## config.mk

```make
export PLATFORM = ihp-sg13g2
export DESIGN_NAME = instr_encoder
export DESIGN_NICKNAME = d
export VERILOG_FILES = /design/src/rtl/instr_encoder.sv
export SDC_FILE = /design/constraint.sdc
export NUM_CORES = 1
export LEC_CHECK = 0
export BUFFER_PORTS_ARGS = -buffer_cell sg13g2_buf_1
export CAP_MARGIN = 5
export CORE_ASPECT_RATIO = 1.5
export CORE_MARGIN = 20
export CORE_UTILIZATION = 45
export CTS_BUF_LIST = sg13g2_buf_16
export DETAILED_ROUTE_END_ITERATION = 8
export PLACE_DENSITY_LB_ADDON = 0.3
export SYNTH_ARGS = -nofsm -noshare
export SYNTH_HDL_FRONTEND = slang
export SYNTH_SLANG_ARGS = --single-unit
```

## constraint.sdc

```tcl
create_clock -name clk -period 3.85 [get_ports clk]
set_input_delay 0.1925 -clock clk [delete_from_list [all_inputs] [get_ports clk]]
set_output_delay 0.1925 -clock clk [all_outputs]
set_load 0.05 [all_outputs]
```

## src/rtl/instr_encoder.sv

```systemverilog
// instr_encoder: packs decoded MIPS fields into R/I/J words, tags each with a
// sequential word address and queues them in a small FIFO drained by valid/ready.
module instr_encoder #(
    parameter int unsigned DEPTH  = 4,
    parameter int unsigned ADDR_W = 10
) (
    input  logic              clk,
    input  logic              reset,
    input  logic              in_valid,
    output logic              in_ready,
    input  logic [1:0]        fmt,
    input  logic [5:0]        op,
    input  logic [4:0]        rs,
    input  logic [4:0]        rt,
    input  logic [4:0]        rd,
    input  logic [4:0]        shamt,
    input  logic [5:0]        funct,
    input  logic [15:0]       imm,
    input  logic [25:0]       jaddr,
    input  logic              base_load,
    input  logic [ADDR_W-1:0] base_addr,
    output logic              out_valid,
    input  logic              out_ready,
    output logic [31:0]       out_word,
    output logic [ADDR_W-1:0] out_addr,
    output logic              bad_fmt,
    output logic [7:0]        err_count
);

    localparam int unsigned PTR_W = (DEPTH > 1) ? $clog2(DEPTH) : 1;
    localparam int unsigned CNT_W = $clog2(DEPTH + 1);

    logic [31:0]       r_mem_word [DEPTH];
    logic [ADDR_W-1:0] r_mem_addr [DEPTH];
    logic [PTR_W-1:0]  r_wr_ptr;
    logic [PTR_W-1:0]  r_rd_ptr;
    logic [CNT_W-1:0]  r_count;
    logic [ADDR_W-1:0] r_addr;
    logic              r_bad_fmt;
    logic [7:0]        r_err_count;

    logic              w_accept;
    logic              w_legal;
    logic              w_push;
    logic              w_pop;
    logic [31:0]       w_word;
    logic [ADDR_W-1:0] w_tag;

    // Handshake decode; ready and valid depend only on the registered occupancy.
    assign in_ready  = (r_count != CNT_W'(DEPTH));
    assign out_valid = (r_count != '0);
    assign w_accept  = in_valid && in_ready;
    assign w_legal   = (fmt != 2'd3);
    assign w_push    = w_accept && w_legal;
    assign w_pop     = out_valid && out_ready;
    // A base load in the same cycle as a push tags the pushed word with base_addr.
    assign w_tag     = base_load ? base_addr : r_addr;

    assign out_word  = r_mem_word[r_rd_ptr];
    assign out_addr  = r_mem_addr[r_rd_ptr];
    assign bad_fmt   = r_bad_fmt;
    assign err_count = r_err_count;

    // Field packing for the selected instruction format.
    always_comb begin
        w_word = '0;
        case (fmt)
            2'd0:    w_word = {op, rs, rt, rd, shamt, funct};
            2'd1:    w_word = {op, rs, rt, imm};
            2'd2:    w_word = {op, jaddr};
            default: w_word = '0;
        endcase
    end

    // FIFO storage: write the packed word and its tag at the write pointer.
    always_ff @(posedge clk or posedge reset) begin
        if (reset) begin
            for (int unsigned i = 0; i < DEPTH; i++) begin
                r_mem_word[i] <= '0;
                r_mem_addr[i] <= '0;
            end
        end else if (w_push) begin
            r_mem_word[r_wr_ptr] <= w_word;
            r_mem_addr[r_wr_ptr] <= w_tag;
        end
    end

    // FIFO pointers and occupancy; pointers wrap naturally as DEPTH is a power of two.
    always_ff @(posedge clk or posedge reset) begin
        if (reset) begin
            r_wr_ptr <= '0;
            r_rd_ptr <= '0;
            r_count  <= '0;
        end else begin
            if (w_push) begin
                r_wr_ptr <= r_wr_ptr + PTR_W'(1);
            end
            if (w_pop) begin
                r_rd_ptr <= r_rd_ptr + PTR_W'(1);
            end
            case ({w_push, w_pop})
                2'b10:   r_count <= r_count + CNT_W'(1);
                2'b01:   r_count <= r_count - CNT_W'(1);
                default: r_count <= r_count;
            endcase
        end
    end

    // Word-address counter: base load, then post-increment on each legal push.
    always_ff @(posedge clk or posedge reset) begin
        if (reset) begin
            r_addr <= '0;
        end else if (w_push) begin
            r_addr <= w_tag + ADDR_W'(1);
        end else if (base_load) begin
            r_addr <= base_addr;
        end
    end

    // Illegal-format pulse and saturating error counter.
    always_ff @(posedge clk or posedge reset) begin
        if (reset) begin
            r_bad_fmt   <= 1'b0;
            r_err_count <= '0;
        end else begin
            r_bad_fmt <= w_accept && !w_legal;
            if (w_accept && !w_legal && (r_err_count != 8'hFF)) begin
                r_err_count <= r_err_count + 8'd1;
            end
        end
    end

endmodule

```

==> metrics.txt, run 1 <==
RSZ-0062 raised after global routing=no; largest buffer count on any clock path=3; crit path buf inv count=4; die height=between 200 and 300 um; Total Routing Usage GR=under 10%; core area=36200 sq um; CP delay by family, top=buffers and inverters; DPL Wire Length=between 20 and 25 mm; post-synthesis average cell area=about 21 sq um; Post-Route Skew=approximately 5 ps; failing checks=fanout limit; largest net degree at the start of global routing=17; sequential area share after synthesis=roughly 57%; Max H-tree Level=5; flop-to-flop setup slack=between 1500 and 2000 ps; CTS Buf Count=49; first-pass GRT wire length=48.0 mm; Metal4 WL=225 um; fin crit share=57.1%; YS warnings=1; crit-path max cell delay=between 300 and 400 ps; TAP cells=0; Slew HR=83.0%; Tightest Pin Transition=427 ps; kind of critical path=reg -> out; die area=between 50000 and 60000 sq um; most common cell after layout, fill and taps aside=buf_1; Max Freq=roughly 0.46 GHz; IO buf count=roughly 140; vias per cell=between 6 and 7; CTS tree=built; GRT Residual Overflow=0; Crit. path cell count=5; Area contributors post-synth=dfrbpq_1, mux4_1, o21ai_1; pins over their fanout limit=1; Synth cell types=28; WL Metal3=approximately 14 mm; CTS clk-pin slew, worst paths=about 20 ps; worst-path cell chain=buf_1 -> buf_1 -> buf_1 -> mux4_1 -> buf_1; utilization after layout=a little over half; Final min period=around 2200 ps; synthesized area=around 17000 sq um; filler cell count=between 1.5k and 2k; register area=between 9000 and 10000 sq um; initial antenna violation count=0; GPL Wtd Cong=around 0.54; WL Metal2=roughly 17 mm; drt initial violations=approximately 210; vias in the first global route=slightly below 7k; CP max stage cell=buf_1; clock sinks=194; site row count=61; Maximum Capacitance Violations=0; Initial Util=46.1%; Synth top area share=57.0%; crit path launch type=flop; Final Worst Setup Slack=around 1700 ps; total routed wirelength=approximately 31 mm; top cell type by total area after synthesis=dfrbpq_1; P per Cell Area=about 470 nW/um^2; I/O pin count=144; Final Setup Violations=0; commonest cells after routing, fill and taps aside=buf_1, dfrbpq_1, nand2_1, o21ai_1, buf_16; fin nets=roughly 1.1k; CTS Root Cell=buf_16; final hold slack=between 100 and 150 ps; share of post-route cells with drive strength above 1=5.10%; Avg WL per Cell=between 30 and 40 um; cell mode on critical path=buf_1; critical path required time=about 3700 ps; status=complete, but fails checks; Hold Path Stages=3; critical-path maximum fanout=8; worst vdd ir=roughly 6.2 mV; # diodes=0; pre-CTS setup slack=1870 ps; R2R depth=9; post-route ant nets=0; final-report hold violation count=0; cts hold-fix bufs=0; flop and latch count out of synthesis=~190; PnR Total Power=9.20 mW; post-CTS setup buffers=0; CP endpoint kind=output pin; Setup TNS Final=0 ps; Hold Crit Class=in -> reg; clock latency on the worst-skew pair=just under 300 ps; Final Max Slew Viols=0; WP data arrival=approximately 2000 ps; drc violations=0; drt pass-1 iters=4; Post-CTS Resized=0; Synth Instances=801; via count=between 6k and 7k; Area Growth Syn to Fin=18.3%; Leak=roughly 1200 nW; syn_nets=892; area of the multi-input gates=approximately 6000 sq um; DIE WIDTH=~200 um
-- sequential cells by signal, indices dropped and copies added, names as in the netlist --
name        flops
r_mem_word    128
r_mem_addr     40
r_addr         10
err_count       8
r_count         3
r_rd_ptr        2
r_wr_ptr        2
bad_fmt         1
-- worst min-delay path: stages --
cell	delay, ps
buf_1	60
nand3_1	40
a21oi_1	60
-- layout make-up --
cell class,instances,area share [%]
clock buffer,49,11.3
multi-input combinational,531,30.8
timing repair buffer,255,9.38
sequential,194,48.2
clock inverter,2,0.0552
inverter,9,0.258
-- metal layers --
layer   track usage [%]  part of all wire (%)
Metal2             19.0                    54
Metal3             12.1                    45
Metal4           0.0566                  0.72
Metal5                0                     0
-- worst paths after layout --
check,start,end
max in group asynchronous,reset,r_mem_word[68]$_DFFE_PP0P_
worst min-delay path,in_valid,bad_fmt$_DFF_PP0_
min in group asynchronous,reset,err_count[3]$_DFFE_PP0P_
worst max register to register,r_count[1]$_DFFE_PP0P_,r_mem_word[105]$_DFFE_PP0P_
worst min register to register,r_mem_word[25]$_DFFE_PP0P_,r_mem_word[25]$_DFFE_PP0P_
worst max-delay path,r_rd_ptr[1]$_DFFE_PP0P_,out_addr[3]
-- report_power, final --
group / internal (mW) / switching (mW)
sequential: 3.89 / 0.314
combinational: 0.942 / 1.49
clock: 1.84 / 0.708
total: 6.68 / 2.52
-- synthesized netlist by cell type, drive strengths merged --
master	instances
dfrbpq	194
nand2	182
o21ai	172
buf	67
mux4	42
a22oi	28
mux2	19
a21oi	15
nor2b	13
inv	9
xnor2	9
xor2	9
nand3	8
nor2	8
nand3b	5
a21o	4
nand2b	4
nor3	4
and2	3
and3	3
and4	2
a221oi	1
-- cell families (layout without fill, tap and decap cells) --
group | after synthesis | count (layout) | share of synthesized area, %
buf+inv | 76 | 315 | 6.53
flops | 194 | 194 | 57.0
simple gates | 232 | 232 | 10.9
mux | 61 | 61 | 11.7
xor+xnor | 18 | 18 | 1.57
compound gates | 220 | 220 | 12.4
-- stage by stage --
| step | std cells | instance area (sq um) |
|---|---|---|
| 6_report | 1040 | 19700 |
| 5_1_grt | 1040 | 19700 |
| 4_1_cts | 1040 | 19700 |
| 3_5_place_dp | 989 | 17500 |
| 3_3_place_gp | 989 | 17500 |
| 2_1_floorplan | 801 | 16700 |
Note: power is estimated with default switching activity, not from simulation.
==> run 2: changes to the inputs <==
Clock period 3.85 ns to 1.9 ns, I/O delays scaled along.
==> metrics.txt, run 2 (synthesis results as in run 1) <==
filler cell count=between 1.5k and 2k; Final min period=1620 ps; critical path required time=a little over 2000 ps; most common cell after layout, fill and taps aside=buf_1; share of post-route cells with drive strength above 1=under 10%; total routed wirelength=between 30 and 40 mm; die area=about 54000 sq um; clock latency on the worst-skew pair=between 200 and 300 ps; GRT Residual Overflow=0; Flop pwr share=roughly 45%; critical path startpoint=r_count[1]$_DFFE_PP0P_; WP data arrival=roughly 1800 ps; fin crit share=approximately 85%; core area=around 36000 sq um; crit path launch type=flop; drt pass-1 iters=4; Max H-tree Level=5; Total Routing Usage GR=under 10%; CTS Root Cell=buf_16; largest buffer count on any clock path=3; Max Freq=roughly 0.62 GHz; vias in the first global route=7163; I/O pin count=144; drc violations=0; commonest cells after routing, fill and taps aside=buf_1, dfrbpq_1, nand2_1, o21ai_1, buf_16; worst vdd ir=between 10 and 15 mV; Sw Ratio=between 20% and 30%; final-report hold violation count=0; first-pass GRT wire length=around 49 mm; largest net degree at the start of global routing=17; Comb pwr share=between 20% and 30%; post-CTS setup buffers=0; Hold Crit Class=in -> reg; Area Growth Syn to Fin=19.4%; Final Max Slew Viols=0; Final Worst Setup Slack=around 280 ps; Biggest register=r_mem_word; GPL Wtd Cong=roughly 0.53; Clock Power Share=between 20% and 30%; critical-path maximum fanout=8; RSZ-0062 raised after global routing=no; Slew HR=around 83%; CTS tree=built; via count=6705; Post-CTS Resized=0; clock sinks=between 150 and 200; Avg WL per Cell=between 20 and 30 um; TAP cells=0; post-route ant nets=0; # diodes=0; CTS clk-pin slew, worst paths=20 ps; internal power=13.6 mW; P per Cell Area=938 nW/um^2; Leak=approximately 1200 nW; worst r2r src=r_count[1]$_DFFE_PP0P_; CP endpoint kind=flop; pins over their fanout limit=1; die height=approximately 280 um; kind of critical path=reg -> reg; Net Switching=~5.1 mW; site row count=slightly above 60; vias per cell=approximately 6.4; IO buf count=143; drt initial violations=265; max reg flops=128; Maximum Capacitance Violations=0; fin nets=about 1.1k; DPL Wire Length=approximately 24 mm; Setup TNS Final=0 ps; Post-Route Skew=7.67 ps; status=complete, but fails checks; Final Setup Violations=0; Largest regs=r_mem_word (128), r_mem_addr (40), r_addr (10); DIE WIDTH=a little under 200 um; CTS Buf Count=49; HP Start=in_valid; Initial Util=around 46%; failing checks=fanout limit; pre-CTS setup slack=291 ps; Tightest Pin Transition=roughly 430 ps; initial antenna violation count=0
run 2: cell types whose count changed in the layout (fill, tap and decap cells not counted):
cell / previous run / this run
buf_2: 0 / 18
buf_8: 0 / 1
inv_1: 10 / 9
inv_4: 0 / 1
buf_1: 255 / 244
buf_4: 0 / 4
dlygate4sd3_1: 0 / 1
run 2: per-layer routing:
layer | routed length, um | track usage (%)
Metal5 | 0 | 0
Metal4 | 579 | 0.113
Metal3 | 13900 | 12.4
Metal2 | 16900 | 19.6
run 2: through the flow:
step                power (mW)  cells  utilization (%)  hold WS (ps)  cell area (sq um)
global route              19.5   1053             55.0          20.2              19900
detailed placement        13.6   1001             48.8           276              17700
finish                    18.7   1053             55.0          20.9              19900
global placement          13.5   1001             48.8           270              17700
CTS                       18.8   1053             55.0          6.83              19900
floorplan                 12.5    801                -           198              16700
run 2: power by group through the flow:
stage | Combinational, mW | Sequential (mW) | Clock (mW)
after floorplan | 4.10 | 8.40 | 0
after global placement | 5.00 | 8.52 | 0
after detailed placement | 5.05 | 8.55 | 0
after CTS | 5.09 | 8.51 | 5.22
after global routing | 5.44 | 8.64 | 5.39
final | 5.01 | 8.49 | 5.19
run 2: area by class of cell:
cell class	count	area (sq um)	area share, %
Multi-Input combinational cell	531	6080	30.6
Inverter	9	56.2	0.283
Timing Repair Buffer	268	2030	10.2
Sequential cell	194	9500	47.7
Clock buffer	49	2220	11.2
Clock inverter	2	10.9	0.0547
run 2: final timing paths:
check	depth (start not counted)	end	slack, ps
worst max register to register	6	r_mem_word[67]$_DFFE_PP0P_	280
worst max-delay path	6	r_mem_word[67]$_DFFE_PP0P_	280
min in group asynchronous	2	r_mem_word[70]$_DFFE_PP0P_	60
max in group asynchronous	5	r_mem_word[111]$_DFFE_PP0P_	1120
worst min register to register	2	r_mem_word[58]$_DFFE_PP0P_	280
worst min-delay path	3	bad_fmt$_DFF_PP0_	20
run 2: critical path, stage by stage, from the launching register on:
cell and delay (ps):
dfrbpq_1 240, nor2_2 70, a221oi_1 290, nand3_1 430, buf_8 190, buf_1 120
o21ai_1 130
run 2: timing repair:
action,CTS,global route
endpoints found under the hold margin,1,0
hold buffers,1,0
setup endpoints to repair,0,0
==> run 3: changes to the inputs <==
==> constraint.sdc (replaced) <==
create_clock -name clk -period 1.9 [get_ports clk]
set_input_delay 0.19 -clock clk [delete_from_list [all_inputs] [get_ports clk]]
set_output_delay 0.19 -clock clk [all_outputs]
set_load 0.05 [all_outputs]
==> metrics.txt, run 3 (synthesis results as in run 1) <==
post-place instance area=between 15000 and 20000 sq um; post-route insts no fill=1055; fin nets=1146; Tightest Pin Transition=~370 ps; Placed Instances=around 1.0k; Final Max Slew Viols=0; initial antenna violation count=0; Biggest register=r_mem_word; Final Worst Setup Slack=between 200 and 250 ps; crit-path max cell delay=roughly 300 ps; Setup TNS Final=0 ps; P per Cell Area=between 900 and 1000 nW/um^2; status=complete, but fails checks; GRT Residual Overflow=0; CTS Root Cell=buf_16; Design Area, Final=roughly 20000 sq um; Top Metal Used=Metal4; commonest cells after routing, fill and taps aside=buf_1, dfrbpq_1, nand2_1, o21ai_1, buf_16; Slew HR=between 80 and 90%; CTS clk-pin slew, worst paths=roughly 20 ps; CTS tree=built; WP data arrival=1480 ps; Max H-tree Level=5; Hold Crit Class=in -> reg; most common cell after layout, fill and taps aside=buf_1; DIE WIDTH=197 um; largest buffer count on any clock path=3; drt pass-1 iters=4; post-CTS setup buffers=0; Maximum Capacitance Violations=0; Metal4 WL=between 200 and 300 um; kind of critical path=reg -> out; via count=around 6.6k; Area Growth Syn to Fin=19.5%; Final Setup Violations=0; Initial Util=46.1%; vias per cell=6.28; CTS Buf Count=49; Leak=roughly 1200 nW; post-route ant nets=0; Max Freq=0.600 GHz; cell mode on critical path=buf_4; WL Metal2=17.3 mm; site row count=61; CP delay by family, top=buffers and inverters; WL Metal3=about 14 mm; IO buf count=roughly 140; drc violations=0; I/O pin count=144; critical path required time=1710 ps; crit path buf inv count=3; worst vdd ir=30.6 mV; drt initial violations=~290; DPL Wire Length=approximately 24 mm; fin crit share=87.7%; GPL Wtd Cong=~0.53; cts hold-fix bufs=0; critical-path maximum fanout=8; Post-CTS Resized=0; utilization after layout=about 55%; Final min period=around 1700 ps; PnR Total Power=roughly 19 mW; RSZ-0062 raised after global routing=no; pins over their fanout limit=1; Avg WL per Cell=around 30 um; largest net degree at the start of global routing=17; clock sinks=approximately 190; crit path launch type=flop; Largest regs=r_mem_word (128), r_mem_addr (40), r_addr (10); vias in the first global route=7058; Total Routing Usage GR=7.67%; clock latency on the worst-skew pair=290 ps; pre-CTS setup slack=~230 ps; Post-Route Skew=3.91 ps; die height=276 um; first-pass GRT wire length=between 40 and 50 mm; CP endpoint kind=output pin; max reg flops=128; core area=around 36000 sq um; final hold slack=roughly 100 ps; failing checks=fanout limit; # diodes=0; total routed wirelength=between 30 and 40 mm; share of post-route cells with drive strength above 1=7.01%; worst-path cell chain=buf_4 -> buf_4 -> mux4_1 -> buf_1; final-report hold violation count=0; TAP cells=0; die area=54400 sq um; CP max stage cell=dfrbpq_1
[run 3: cell count changes in the layout (fill, tap and decap cells not counted)]
| cell | previous run | this run |
|---|---|---|
| dlygate4sd3_1 | 1 | 0 |
| buf_1 | 244 | 250 |
| buf_2 | 18 | 12 |
| buf_4 | 4 | 6 |
| buf_8 | 1 | 2 |
[run 3: worst reg2reg max path, delay by kind of cell (launching register included)]
| kind | cells | stage delay [ps] |
|---|---|---|
| buf+inv | 3 | 380 |
| flops | 1 | 240 |
| compound gates | 2 | 430 |
| simple gates | 2 | 420 |
[run 3: cell type report]
type	count	area, sq um
Clock inverter	2	10.9
Sequential cell	194	9500
Multi-Input combinational cell	531	6080
Clock buffer	49	2220
Fill cell	1908	16300
Inverter	9	56.2
Timing Repair Buffer	270	2060
[run 3: power breakdown]
group	switching (mW)	internal (mW)	total [mW]
registers	0.621	7.89	8.51
clock network	1.43	3.74	5.17
logic	3.04	1.97	5.01
total	5.09	13.6	18.7
[run 3: final timing paths]
path / startpoint / to / depth (start not counted) / slack, ps
setup / recovery: r_rd_ptr[0]$_DFFE_PP0P_ / out_word[10] / 4 / 230
hold / removal: in_valid / bad_fmt$_DFF_PP0_ / 3 / 100
hold reg to reg: r_mem_word[22]$_DFFE_PP0P_ / r_mem_word[22]$_DFFE_PP0P_ / 2 / 280
max in group asynchronous: reset / r_mem_word[27]$_DFFE_PP0P_ / 5 / 1090
min in group asynchronous: reset / r_mem_word[0]$_DFFE_PP0P_ / 3 / 310
setup reg to reg: r_count[1]$_DFFE_PP0P_ / r_mem_word[111]$_DFFE_PP0P_ / 7 / 290
[run 3: metal layers]
metal	track usage, %	vias up
Metal1	-	3523
Metal2	19.4	3032
Metal3	12.1	66
Metal4	0	0
Metal5	0	-
